[src/rtl/branch_repair_arbiter_pkg.sv]
`default_nettype none
// ============================================================================
// Module      : branch_repair_arbiter_pkg
// Description : Shared widths, bit indices, FSM encodings and constants for
//               the branch repair arbiter and its BPU training buffer.
// Revision    : 1.0 - initial release
// ============================================================================
package branch_repair_arbiter_pkg;

    // Default datapath widths
    localparam int VADDR_W = 32;   // virtual address width
    localparam int CKPT_W  = 8;    // ALL_CHECKPOINT payload width
    localparam int ACT_W   = 4;    // repair-action width

    // Bit of the repair action that marks a request as needing a repair
    localparam int NEED_REPAIR = 0;

    // Sequential fetch after a not-taken branch skips the delay slot
    localparam int DELAY_SLOT_OFFSET = 8;

    // Restore counter width, large enough for REPAIR_CYCLES up to 15
    localparam int CNT_W = 4;

    // Repair FSM encodings
    localparam logic [0:0] ST_IDLE   = 1'b0;
    localparam logic [0:0] ST_REPAIR = 1'b1;

endpackage : branch_repair_arbiter_pkg
`default_nettype wire

[src/rtl/branch_repair_arbiter_bpu_update_buffer.sv]
`default_nettype none
// ============================================================================
// Module      : branch_repair_arbiter_bpu_update_buffer
// Description : One-entry valid/ready register holding a BPU training record.
//               A load in the same cycle the consumer accepts replaces the
//               entry and keeps valid asserted.
// Ports       : clk, rst          - clock, asynchronous active-high reset
//               load              - capture load_* into the entry
//               load_vaddr/dest/take - new training record
//               ready             - consumer accepts the current entry
//               valid             - entry present
//               vaddr/dest/take   - current training record (stable while valid)
// Revision    : 1.0 - initial release
// ============================================================================
module branch_repair_arbiter_bpu_update_buffer #(
    parameter int VADDR_W = 32
) (
    input  logic               clk,
    input  logic               rst,
    input  logic               load,
    input  logic [VADDR_W-1:0] load_vaddr,
    input  logic [VADDR_W-1:0] load_dest,
    input  logic               load_take,
    input  logic               ready,
    output logic               valid,
    output logic [VADDR_W-1:0] vaddr,
    output logic [VADDR_W-1:0] dest,
    output logic               take
);

    logic               r_valid;
    logic [VADDR_W-1:0] r_vaddr;
    logic [VADDR_W-1:0] r_dest;
    logic               r_take;

    always_ff @(posedge clk or posedge rst) begin
        if (rst) begin
            r_valid <= 1'b0;
            r_vaddr <= '0;
            r_dest  <= '0;
            r_take  <= 1'b0;
        end else if (load) begin
            // A new record always wins, even over a same-cycle accept
            r_valid <= 1'b1;
            r_vaddr <= load_vaddr;
            r_dest  <= load_dest;
            r_take  <= load_take;
        end else if (r_valid && ready) begin
            r_valid <= 1'b0;
        end
    end

    assign valid = r_valid;
    assign vaddr = r_vaddr;
    assign dest  = r_dest;
    assign take  = r_take;

endmodule : branch_repair_arbiter_bpu_update_buffer
`default_nettype wire

[src/rtl/branch_repair_arbiter.sv]
`default_nettype none
// ============================================================================
// Module      : branch_repair_arbiter
// Description : Arbitrates frontend redirects between the CP0 exception
//               flush, the second-stage branch amend (SBA) and the first
//               branch amend (FBA). Sequences the multi-cycle GHR/RAS
//               checkpoint restore and feeds a one-entry BPU training buffer.
// Ports       : clk, rst                  - clock, async active-high reset
//               exc_req_i/exc_target_i    - exception flush and vector
//               sba_* / fba_*             - branch amend request groups
//               sba_grant_o/fba_grant_o   - one-cycle accept pulses
//               redirect_valid_o/pc_o     - one-cycle fetch redirect
//               busy_o                    - fetch stall during restore
//               ckpt_restore_valid_o, ckpt_restore_o, action_o - restore strobe
//               bpu_upd_*                 - training entry, valid/ready
// Revision    : 1.0 - initial release
// ============================================================================
module branch_repair_arbiter
    import branch_repair_arbiter_pkg::*;
#(
    parameter int VADDR_W       = 32,
    parameter int CKPT_W        = 8,
    parameter int ACT_W         = 4,
    parameter int REPAIR_CYCLES = 2    // legal range 1..15
) (
    input  logic               clk,
    input  logic               rst,
    input  logic               exc_req_i,
    input  logic [VADDR_W-1:0] exc_target_i,
    input  logic               sba_req_i,
    input  logic [VADDR_W-1:0] sba_vaddr_i,
    input  logic [VADDR_W-1:0] sba_dest_i,
    input  logic               sba_take_i,
    input  logic [CKPT_W-1:0]  sba_ckpt_i,
    input  logic [ACT_W-1:0]   sba_action_i,
    input  logic               fba_req_i,
    input  logic [VADDR_W-1:0] fba_vaddr_i,
    input  logic [VADDR_W-1:0] fba_dest_i,
    input  logic               fba_take_i,
    input  logic [CKPT_W-1:0]  fba_ckpt_i,
    input  logic [ACT_W-1:0]   fba_action_i,
    output logic               sba_grant_o,
    output logic               fba_grant_o,
    output logic               redirect_valid_o,
    output logic [VADDR_W-1:0] redirect_pc_o,
    output logic               busy_o,
    output logic               ckpt_restore_valid_o,
    output logic [CKPT_W-1:0]  ckpt_restore_o,
    output logic [ACT_W-1:0]   action_o,
    output logic               bpu_upd_valid_o,
    input  logic               bpu_upd_ready_i,
    output logic [VADDR_W-1:0] bpu_upd_vaddr_o,
    output logic [VADDR_W-1:0] bpu_upd_dest_o,
    output logic               bpu_upd_take_o
);

    localparam logic [CNT_W-1:0] C_CNT_LOAD = CNT_W'(REPAIR_CYCLES - 1);

    logic [0:0]         r_state;
    logic [CNT_W-1:0]   r_cnt;

    logic               w_buf_can_load;
    logic               w_grant_ok;
    logic               w_sba_elig;
    logic               w_fba_elig;
    logic               w_sba_grant;
    logic               w_fba_grant;
    logic               w_grant;

    logic [VADDR_W-1:0] w_win_vaddr;
    logic [VADDR_W-1:0] w_win_dest;
    logic               w_win_take;
    logic [CKPT_W-1:0]  w_win_ckpt;
    logic [ACT_W-1:0]   w_win_action;
    logic [VADDR_W-1:0] w_win_pc;

    // ------------------------------------------------------------------
    // Arbitration
    // ------------------------------------------------------------------
    // The buffer can take a new record if it is empty or being drained now.
    assign w_buf_can_load = ~bpu_upd_valid_o | bpu_upd_ready_i;

    // rst gates the combinational grants so every output is low in reset.
    assign w_grant_ok = ~rst & (r_state == ST_IDLE) & ~exc_req_i & w_buf_can_load;

    assign w_sba_elig = sba_req_i & sba_action_i[NEED_REPAIR];
    assign w_fba_elig = fba_req_i & fba_action_i[NEED_REPAIR];

    // FBA is younger than SBA and gets squashed by the SBA redirect.
    assign w_sba_grant = w_grant_ok & w_sba_elig;
    assign w_fba_grant = w_grant_ok & w_fba_elig & ~w_sba_elig;
    assign w_grant     = w_sba_grant | w_fba_grant;

    assign sba_grant_o = w_sba_grant;
    assign fba_grant_o = w_fba_grant;

    always_comb begin
        w_win_vaddr  = fba_vaddr_i;
        w_win_dest   = fba_dest_i;
        w_win_take   = fba_take_i;
        w_win_ckpt   = fba_ckpt_i;
        w_win_action = fba_action_i;
        if (w_sba_grant) begin
            w_win_vaddr  = sba_vaddr_i;
            w_win_dest   = sba_dest_i;
            w_win_take   = sba_take_i;
            w_win_ckpt   = sba_ckpt_i;
            w_win_action = sba_action_i;
        end
    end

    // Not-taken resumes after the delay slot; the add wraps modulo 2^VADDR_W.
    assign w_win_pc = w_win_take ? w_win_dest
                                 : (w_win_vaddr + VADDR_W'(DELAY_SLOT_OFFSET));

    // ------------------------------------------------------------------
    // Repair FSM: grant at T occupies T+1..T+REPAIR_CYCLES
    // ------------------------------------------------------------------
    always_ff @(posedge clk or posedge rst) begin
        if (rst) begin
            r_state <= ST_IDLE;
            r_cnt   <= '0;
        end else if (exc_req_i) begin
            r_state <= ST_IDLE;
            r_cnt   <= '0;
        end else begin
            case (r_state)
                ST_IDLE: begin
                    if (w_grant) begin
                        r_state <= ST_REPAIR;
                        r_cnt   <= C_CNT_LOAD;
                    end
                end
                ST_REPAIR: begin
                    if (r_cnt == '0) begin
                        r_state <= ST_IDLE;
                    end else begin
                        r_cnt <= r_cnt - CNT_W'(1);
                    end
                end
                default: begin
                    r_state <= ST_IDLE;
                    r_cnt   <= '0;
                end
            endcase
        end
    end

    assign busy_o = (r_state == ST_REPAIR);

    // ------------------------------------------------------------------
    // Redirect and restore strobes
    // ------------------------------------------------------------------
    always_ff @(posedge clk or posedge rst) begin
        if (rst) begin
            redirect_valid_o     <= 1'b0;
            redirect_pc_o        <= '0;
            ckpt_restore_valid_o <= 1'b0;
            ckpt_restore_o       <= '0;
            action_o             <= '0;
        end else begin
            redirect_valid_o     <= 1'b0;
            ckpt_restore_valid_o <= 1'b0;
            if (exc_req_i) begin
                redirect_valid_o <= 1'b1;
                redirect_pc_o    <= exc_target_i;
            end else if (w_grant) begin
                redirect_valid_o     <= 1'b1;
                redirect_pc_o        <= w_win_pc;
                ckpt_restore_valid_o <= 1'b1;
                ckpt_restore_o       <= w_win_ckpt;
                action_o             <= w_win_action;
            end
        end
    end

    // ------------------------------------------------------------------
    // BPU training buffer (kept across exception flushes)
    // ------------------------------------------------------------------
    branch_repair_arbiter_bpu_update_buffer #(
        .VADDR_W (VADDR_W)
    ) u_bpu_buf (
        .clk        (clk),
        .rst        (rst),
        .load       (w_grant),
        .load_vaddr (w_win_vaddr),
        .load_dest  (w_win_dest),
        .load_take  (w_win_take),
        .ready      (bpu_upd_ready_i),
        .valid      (bpu_upd_valid_o),
        .vaddr      (bpu_upd_vaddr_o),
        .dest       (bpu_upd_dest_o),
        .take       (bpu_upd_take_o)
    );

endmodule : branch_repair_arbiter
`default_nettype wire

[config.mk]
export PLATFORM = ihp-sg13g2
export DESIGN_NAME = branch_repair_arbiter
export DESIGN_NICKNAME = d
export VERILOG_FILES = /design/src/rtl/branch_repair_arbiter_pkg.sv /design/src/rtl/branch_repair_arbiter_bpu_update_buffer.sv /design/src/rtl/branch_repair_arbiter.sv
export SDC_FILE = /design/constraint.sdc
export NUM_CORES = 1
export LEC_CHECK = 0
export BUFFER_PORTS_ARGS = -buffer_cell sg13g2_buf_1
export CORE_MARGIN = 24
export CORE_UTILIZATION = 55
export DETAILED_ROUTE_END_ITERATION = 10
export PLACE_DENSITY = 0.88
export SLEW_MARGIN = 10
export SYNTH_ARGS = -nofsm -noshare
export SYNTH_HDL_FRONTEND = slang
export SYNTH_SLANG_ARGS = --single-unit
[constraint.sdc]
create_clock -name clk -period 4.8 [get_ports clk]
set_input_delay 0.72 -clock clk [delete_from_list [all_inputs] [get_ports clk]]
set_output_delay 0.72 -clock clk [all_outputs]
set_load 0.1 [all_outputs]
==> results of run 1 <==
[Yosys cell counts, types with 15 or more instances]
master | number | area, µm²
nor2_1 | 21 | 152
buf_2 | 17 | 154
nand3_1 | 31 | 281
and2_1 | 23 | 209
o21ai_1 | 65 | 590
nand2_1 | 48 | 348
a21o_1 | 15 | 191
nand2b_1 | 20 | 181
inv_1 | 16 | 87.1
mux2_1 | 140 | 2540
nor2b_1 | 23 | 209
buf_1 | 38 | 276
a22oi_1 | 29 | 315
dfrbpq_1 | 117 | 5730
a21oi_1 | 46 | 417
[metal layers]
layer,routed length [µm],up-vias,part of all wire,global-route usage
Metal1,-,3554,-,-
Metal2,20200,3659,0.49,0.324
Metal3,18000,350,0.44,0.199
Metal4,2720,2,0.066,0.0119
Metal5,65,-,0.0016,0.000756
[flip-flops by register name, summed over array words and instances, names as in the netlist, 4 cells and up]
register and count:
u_bpu_buf.vaddr 32, ckpt_restore_o 8, action_o 4, r_cnt 4
redirect_pc_o 32, u_bpu_buf.dest 32
[final cells by class]
| class | count | area [µm²] | share of cell area |
|---|---|---|---|
| multi-input combinational | 556 | 6680 | 0.395 |
| sequential | 117 | 5730 | 0.339 |
| timing repair buffer | 389 | 2820 | 0.167 |
| clock buffer | 49 | 1500 | 0.0890 |
| inverter | 17 | 105 | 0.00623 |
| clock inverter | 11 | 59.9 | 0.00354 |
[cells in the final DEF, fill, tap and decap left out, drive strengths merged]
cell type / count
buf: 438
mux2: 140
dfrbpq: 117
o21ai: 65
nand2: 48
a21oi: 46
nand3: 31
a22oi: 29
inv: 28
and2: 23
nor2b: 23
nor2: 21
nand2b: 20
a21o: 15
and3: 14
a221oi: 14
xor2: 12
and4: 11
xnor2: 11
nor3: 11
nand4: 10
or2: 5
or3: 3
nand3b: 3
or4: 1
[worst max path at each step]
stage                               endpoint  slack [ns]  cells after the start
2_1_floorplan        action_o[0]$_DFFE_PP0P_        1.87                      1
3_3_place_gp   redirect_pc_o[30]$_DFFE_PP0P_        1.80                     12
3_5_place_dp   redirect_pc_o[30]$_DFFE_PP0P_        1.62                     12
4_1_cts                          fba_grant_o        1.78                      6
5_1_grt                          fba_grant_o        1.67                      6
6_report                         fba_grant_o        1.78                      6
[kinds of logic (layout without fill, tap and decap cells)]
group,count (synthesis),count (layout),share of synthesized area
AOI/OAI and AO/OA,169,169,0.131
xor gates and xnor gates,23,23,0.0255
buffers and inverters,79,466,0.0508
DFF,117,117,0.439
muxes,140,140,0.194
and+or+nand+nor,224,224,0.160
[through the flow]
stage	instances	hold slack (ns)	power [mW]	area, µm²
after global routing	1139	0.289	4.35	16900
after CTS	1139	0.283	4.23	16900
after global placement	1079	0.273	2.82	15300
after floorplan	752	0.282	2.60	13100
final	1139	0.278	4.23	16900
after detailed placement	1079	0.275	2.84	15300
[power by group]
part           switching (mW)  total [mW]  internal, mW
clock network           0.401        1.39         0.993
logic                   0.938        1.20         0.265
registers              0.0666        1.64          1.57
total                    1.41        4.23          2.83
==> reports/qor.yml, run 1 <==
status: "complete, but fails checks"
violations: "max-fanout violations"
r2r-end: "redirect_pc_o[30]$_DFFE_PP0P_"
fmax_mhz: 331
worstMarginPinSlew_ns: 0.546
synth-seq-area-share: 0.439
grt_overflow_total: 0
crit_type: "input port to primary output"
postCtsSetupBuffers: 0
post-route-period-util: 0.630
rr_worst_depth: 11
die_area_um2: 40900
cp_cell_sequence: "buf_1 -> nor3_2 -> nand4_1 -> inv_1 -> buf_1 -> buf_1"
cp-startpoint: "exc_req_i"
row_count: 40
ctsLongestPathBuffers: 3
ctsHtreeMaxLevel: 5
routed_wl_um: 41000
nFillCells: 1045
cp.required_ns: 4.08
die_h_um: 202
syn-instance-count: 752
fin_crit_ns: 3.02
r2r-start: "busy_o$_DFF_PP0_"
post-route-util: 0.725
cts_hold_buf: 0
yosys.cell_types.count: 30
hold_class: "flop to flop"
avgSynthCellArea_um2: 17.4
leakage_nw: 525
cts-buffers-inserted: 49
final-max-slew-violation-count: 0
holdPathStages: 1
p_per_area_nw_per_um2: 251
place_ws_ns: 1.62
crit_family: "buffers and inverters"
die_w_um: 202
peakVddDrop_uv: 2640
cts_root_buf: "buf_8"
path_buf_inv: 4
syn_to_final_growth_pct: 29.3
taps: 0
skew_ns: 0.0129
pin_count: 307
drv_fanout: 1
synth-seq-cells: 117
hold_path.startpoint: "action_o[0]$_DFFE_PP0P_"
grtUsageTotal: 0.130
grt_max_degree: 17
dr.pass1.iters: 5
first_iter_violations: 572
clkLatencyLatePin_ns: 0.37
final_nets: 1322
layout-drive-gt1-share: 0.0465
clk_transition_reported_paths_ns: 0.02
worstSetupStartpointType: "input port"
drc_errors: 0
vias: 7565
slew_headroom: 0.782
syn_nets: 944
core_um2: 23300
syn_area_um2: 13100
synth_warnings: 1
grt_antenna_before_repair: 0
synth_flop_cell: "dfrbpq_1"
post_cts_resized: 0
crit_slowest_cell: "buf_1"
diodes: 0
ant_nets: 0
crit_arrival_ns: 2.30
cts_sinks: 117
initial_core_util: 0.561
rsz0062_at_grt: "false"
dp_hpwl_um: 33100
rrSetupSlack_ns: 2.21
port_buffers: 306
vias_per_cell: 6.64
drv_cap: 0
critPathMaxFanout: 8
finalSetupViolCount: 0
slowest_delay_ns: 0.40
worstHoldEndpoint: "action_o[0]$_DFFE_PP0P_"
cp-end-kind: "primary output"
hold_violations: 0
drt-wirelength-per-cell_um: 36.0
grt_pass1_vias: 7676
critPathMostFrequentCell: "buf_1"
setup_tns_ns: 0
cts_tree: "done"
gp_congestion: 0.624
grt_pass1_wl_um: 59600
fin_ws_ns: 1.78
Note: power is estimated with default switching activity, not from simulation.
==> inputs of run 2 (changes only) <==
- CORE_UTILIZATION: 55 -> 46
- PLACE_DENSITY: 0.88 -> 0.78
- clock period: 4.8 -> 2.4 ns (I/O delays scaled with it)
==> run 2 against run 1 <==
  * The flow still finishes with violations (max-fanout violations)
  * Largest cell class unchanged
  * Critical endpoint is now sba_grant_o
  * Final cell count grew 0.79%
  * Non-clock buffer count grew 9
  * Core utilization shrank 10 points
  * Critical path type is now flop to primary output
  * Cell area grew 0.75%
  * Die area grew 15%
==> reports/qor.yml, run 2 (same netlist as run 1, synthesis figures left out) <==
hold_ws_ns: 0.159
dr.pass1.iters: 4
ant_nets: 0
r2r-end: "redirect_pc_o[1]$_DFFE_PP0P_"
diodes: 0
final-max-slew-violation-count: 0
peakVddDrop_uv: 13100
layout_common_cells: "buf_1, mux2_1, dfrbpq_1"
crit_type: "flop to primary output"
grt_antenna_before_repair: 0
comb_power_share: 0.284
cts_hold_buf: 0
place_ws_ns: 0.378
finalSetupViolCount: 0
gp_congestion: 0.623
dp_hpwl_um: 33900
p_switching_mw: 2.81
core_um2: 27400
r2r-start: "u_bpu_buf.valid$_DFFE_PP0P_"
hold_class: "input port to flop"
worstMarginPinSlew_ns: 0.475
die_h_um: 217
swShare: 0.331
grtUsageTotal: 0.114
grt_pass1_wl_um: 59700
row_count: 43
wl_metal3_um: 18900
p_int_mw: 5.66
layout-drive-gt1-share: 0.0549
routed_wl_um: 40800
drv_fanout: 1
skew_ns: 0.0132
drt-wirelength-per-cell_um: 35.6
final_common_cell: "buf_1"
drc_errors: 0
wl_metal4_um: 2270
p_per_area_nw_per_um2: 497
leakage_nw: 766
cp.required_ns: 2.04
cp-end-kind: "primary output"
holdPathStages: 3
rsz0062_at_grt: "false"
slew_headroom: 0.811
setup_tns_ns: 0
worstSetupStartpointType: "flop"
final_nets: 1331
clkLatencyLatePin_ns: 0.37
drv_cap: 0
fin_ws_ns: 0.550
vias_per_cell: 6.37
cts_sinks: 117
ctsLongestPathBuffers: 3
initial_core_util: 0.477
postCtsSetupBuffers: 0
worstHoldEndpoint: "redirect_pc_o[21]$_DFFE_PP0P_"
clk_transition_reported_paths_ns: 0.02
violations: "max-fanout violations"
rr_worst_depth: 9
critPathMaxFanout: 8
die_w_um: 217
cts_root_buf: "buf_8"
pwr-share-clk: 0.330
fmax_mhz: 540
hold_violations: 0
post_cts_resized: 0
pin_count: 307
grt_pass1_vias: 7669
cts-buffers-inserted: 49
fin_crit_ns: 1.85
ctsHtreeMaxLevel: 5
hold_path.startpoint: "exc_target_i[21]"
die_area_um2: 46900
taps: 0
post-route-period-util: 0.771
drt-metal2-wl_um: 19700
post-route-util: 0.622
first_iter_violations: 403
port_buffers: 306
syn_to_final_growth_pct: 30.3
pwr-share-seq: 0.386
crit_arrival_ns: 1.49
status: "complete, but fails checks"
rrSetupSlack_ns: 0.59
grt_max_degree: 17
vias: 7314
cts_tree: "done"
grt_overflow_total: 0
==> run 2: power groups by stage <==
| stage | registers [mW] | clock network [mW] | logic, mW |
|---|---|---|---|
| final | 3.27 | 2.79 | 2.40 |
| after global routing | 3.30 | 2.91 | 2.51 |
| after CTS | 3.27 | 2.80 | 2.42 |
| after detailed placement | 3.29 | 0 | 2.40 |
| after global placement | 3.27 | 0 | 2.39 |
| after floorplan | 4.65 | 0 | 0.528 |
==> run 2: area by class of cell <==
cell class,count,area (µm²)
Clock buffer,49,1500
Clock inverter,11,59.9
Fill cell,1407,10400
Inverter,17,107
Multi-Input combinational cell,556,6680
Sequential cell,117,5730
Timing Repair Buffer,398,2950
==> run 2: worst max path at each step <==
stage / to / start / cells after the start / slack, ns
5_1_grt: sba_grant_o / busy_o$_DFF_PP0_ / 7 / 0.38
3_3_place_gp: redirect_pc_o[17]$_DFFE_PP0P_ / exc_req_i / 11 / 0.45
3_5_place_dp: redirect_pc_o[30]$_DFFE_PP0P_ / sba_vaddr_i[3] / 9 / 0.38
2_1_floorplan: sba_grant_o / busy_o$_DFF_PP0_ / 9 / 0.35
6_report: sba_grant_o / busy_o$_DFF_PP0_ / 7 / 0.55
4_1_cts: sba_grant_o / busy_o$_DFF_PP0_ / 7 / 0.53
==> run 2: metrics by stage <==
| stage | total power, mW | area (µm²) | std cells |
|---|---|---|---|
| 6_report | 8.47 | 17000 | 1148 |
| 5_1_grt | 8.72 | 17000 | 1148 |
| 4_1_cts | 8.49 | 17000 | 1148 |
| 3_5_place_dp | 5.69 | 15500 | 1088 |
| 3_3_place_gp | 5.66 | 15500 | 1088 |
| 2_1_floorplan | 5.18 | 13100 | 752 |
==> run 2: metal layers <==
layer	global-route usage	vias up	part of all wire
Metal3	0.188	256	0.46
Metal2	0.270	3480	0.48
Metal1	-	3574	-
Metal5	0	-	0.00064
Metal4	0.00732	4	0.056
==> run 2: critical path: stages, from the launching register on <==
cell      delay (ns)
dfrbpq_1        0.19
nor3_2          0.12
nand3_1         0.10
buf_2           0.17
inv_8           0.05
buf_2           0.13
buf_1           0.19
buf_8           0.15
==> inputs of run 3 (changes only) <==
- CORE_UTILIZATION: 46 -> 51
- PLACE_DENSITY: 0.78 -> 0.82
- clock period: 2.4 -> 1.8 ns (I/O delays scaled with it)
==> run 3 against run 2 <==
  * The run still ends with max-fanout violations unresolved
  * Die area shrank 7.7%
  * Setup slack got worse by 0.44 ns
  * Cell area up 2.1%
  * Clock skew decreased by 0.0084 ns
  * Final cell count grew 3.0%
  * Wire length grew 0.41%
  * Register-to-register slack worse by 0.43 ns
  * Critical path type unchanged
  * Sequential cell count did not move
==> reports/qor.yml, run 3 (same netlist as run 1, synthesis figures left out) <==
status: "complete, but fails checks"
violations: "max-fanout violations"
holdPathStages: 3
hold_class: "input port to flop"
initial_core_util: 0.528
wl_metal4_um: 2350
die_area_um2: 43300
dr.pass1.iters: 5
dp_hpwl_um: 33700
ctsLongestPathBuffers: 3
p_int_mw: 7.56
ff_latch_area_um2: 5730
drt-metal2-wl_um: 20200
pwr-share-seq: 0.386
grt_busiest_layer: "Metal2"
r2r-end: "redirect_pc_o[24]$_DFFE_PP0P_"
grtUsageTotal: 0.124
layout_common_cells: "buf_1, mux2_1, dfrbpq_1"
cp.required_ns: 1.53
crit_type: "flop to primary output"
worstSetupStartpointType: "flop"
grt_max_degree: 17
drv_cap: 0
die_h_um: 208
critPathMaxFanout: 8
hold_violations: 0
metal4_usage: 0.00986
worstHoldEndpoint: "u_bpu_buf.dest[4]$_DFFE_PP0P_"
drc_errors: 0
final_nets: 1366
cts_root_buf: "buf_8"
fmax_mhz: 591
finalSetupViolCount: 0
port_buffers: 306
worstMarginPinSlew_ns: 0.478
drv_fanout: 1
wl_metal3_um: 18500
peakVddDrop_uv: 17200
vias_per_cell: 6.30
routed_wl_um: 41000
vias: 7456
crit_family: "buffers and inverters"
nFillCells: 1146
die_w_um: 208
cp_cell_sequence: "nor3_2 -> nand3_1 -> buf_8 -> inv_8 -> buf_4 -> buf_8 -> buf_2 -> buf_8"
final_area_um2: 17400
cts_sinks: 117
r2r-start: "busy_o$_DFF_PP0_"
drt-wirelength-per-cell_um: 34.7
setup_tns_ns: 0
use_metal3: 0.197
grt_antenna_before_repair: 0
core_um2: 24800
comb_power_share: 0.285
cp-end-kind: "primary output"
clk_transition_reported_paths_ns: 0.02
swShare: 0.331
p_per_area_nw_per_um2: 650
ant_nets: 0
cts_hold_buf: 0
cts_tree: "done"
diodes: 0
slowest_delay_ns: 0.19
grt_util_metal2: 0.301
row_count: 41
leakage_nw: 596
p_switching_mw: 3.74
cts-buffers-inserted: 49
critPathMostFrequentCell: "buf_8"
rrSetupSlack_ns: 0.16
multiInputGateArea_um2: 6680
gp_congestion: 0.587
skew_ns: 0.00475
post-route-util: 0.702
pin_count: 307
pwr-share-clk: 0.328
first_iter_violations: 602
taps: 0
path_buf_inv: 6
grt_pass1_wl_um: 58400
crit_arrival_ns: 1.42
rsz0062_at_grt: "false"
fin_crit_ns: 1.69
slew_headroom: 0.809
dpl_cell_area_um2: 15800
ctsHtreeMaxLevel: 5
final_common_cell: "buf_1"
rr_worst_depth: 11
hold_path.startpoint: "sba_dest_i[4]"
grt_pass1_vias: 7667
final-max-slew-violation-count: 0
clkLatencyLatePin_ns: 0.37
post-route-period-util: 0.940
layout-drive-gt1-share: 0.0693
syn_to_final_growth_pct: 33.0
crit_slowest_cell: "dfrbpq_2"
grt_overflow_total: 0
[run 3: layout make-up]
cell class                      count  area share
Clock inverter                     11     0.00344
Clock buffer                       49      0.0865
Inverter                           17     0.00616
Multi-Input combinational cell    556       0.384
Sequential cell                   117       0.330
Timing Repair Buffer              433       0.190
[run 3: timing repair]
| item | in CTS | in global routing |
|---|---|---|
| endpoints found under the setup margin | 1 | 2 |
| setup buffers | 0 | 4 |
| gates cloned | 0 | 0 |
| gates resized for setup | 4 | 3 |
| pin swaps | 0 | 3 |
[run 3: how the worst max path moves through the flow]
stage,cells past startpoint,end,startpoint,slack (ns)
2_1_floorplan,10,redirect_pc_o[21]$_DFFE_PP0P_,u_bpu_buf.valid$_DFFE_PP0P_,0.05
3_3_place_gp,11,redirect_pc_o[31]$_DFFE_PP0P_,exc_req_i,0.09
3_5_place_dp,10,redirect_pc_o[21]$_DFFE_PP0P_,bpu_upd_ready_i,0.05
4_1_cts,8,sba_grant_o,busy_o$_DFF_PP0_,0.03
5_1_grt,8,sba_grant_o,busy_o$_DFF_PP0_,0.005
6_report,8,sba_grant_o,busy_o$_DFF_PP0_,0.11
[run 3: worst min-delay path, cell delays in order]
cell and delay (ns):
buf_1 0.06, nand2_1 0.03, o21ai_1 0.04
[run 3: stage by stage]
stage               power, mW  cells  setup WS [ns]  hold slack (ns)
floorplan                6.91    752         0.0534            0.282
CTS                      11.3   1179         0.0272           0.0540
global placement         7.56   1119         0.0851            0.271
global route             11.6   1183        0.00474           0.0572
detailed placement       7.60   1119         0.0509            0.273
finish                   11.3   1183          0.107           0.0732
[run 3: layer usage]
metal / vias up / share of wire
Metal1: 3657 / -
Metal2: 3501 / 0.49
Metal3: 298 / 0.45
Metal4: 0 / 0.057
Metal5: - / 0
[run 3: power by group through the flow]
stage | combinational (mW) | sequential [mW] | clock, mW
6_report | 3.23 | 4.37 | 3.71
5_1_grt | 3.36 | 4.41 | 3.88
4_1_cts | 3.24 | 4.37 | 3.73
3_5_place_dp | 3.22 | 4.38 | 0
3_3_place_gp | 3.20 | 4.36 | 0
2_1_floorplan | 0.704 | 6.20 | 0
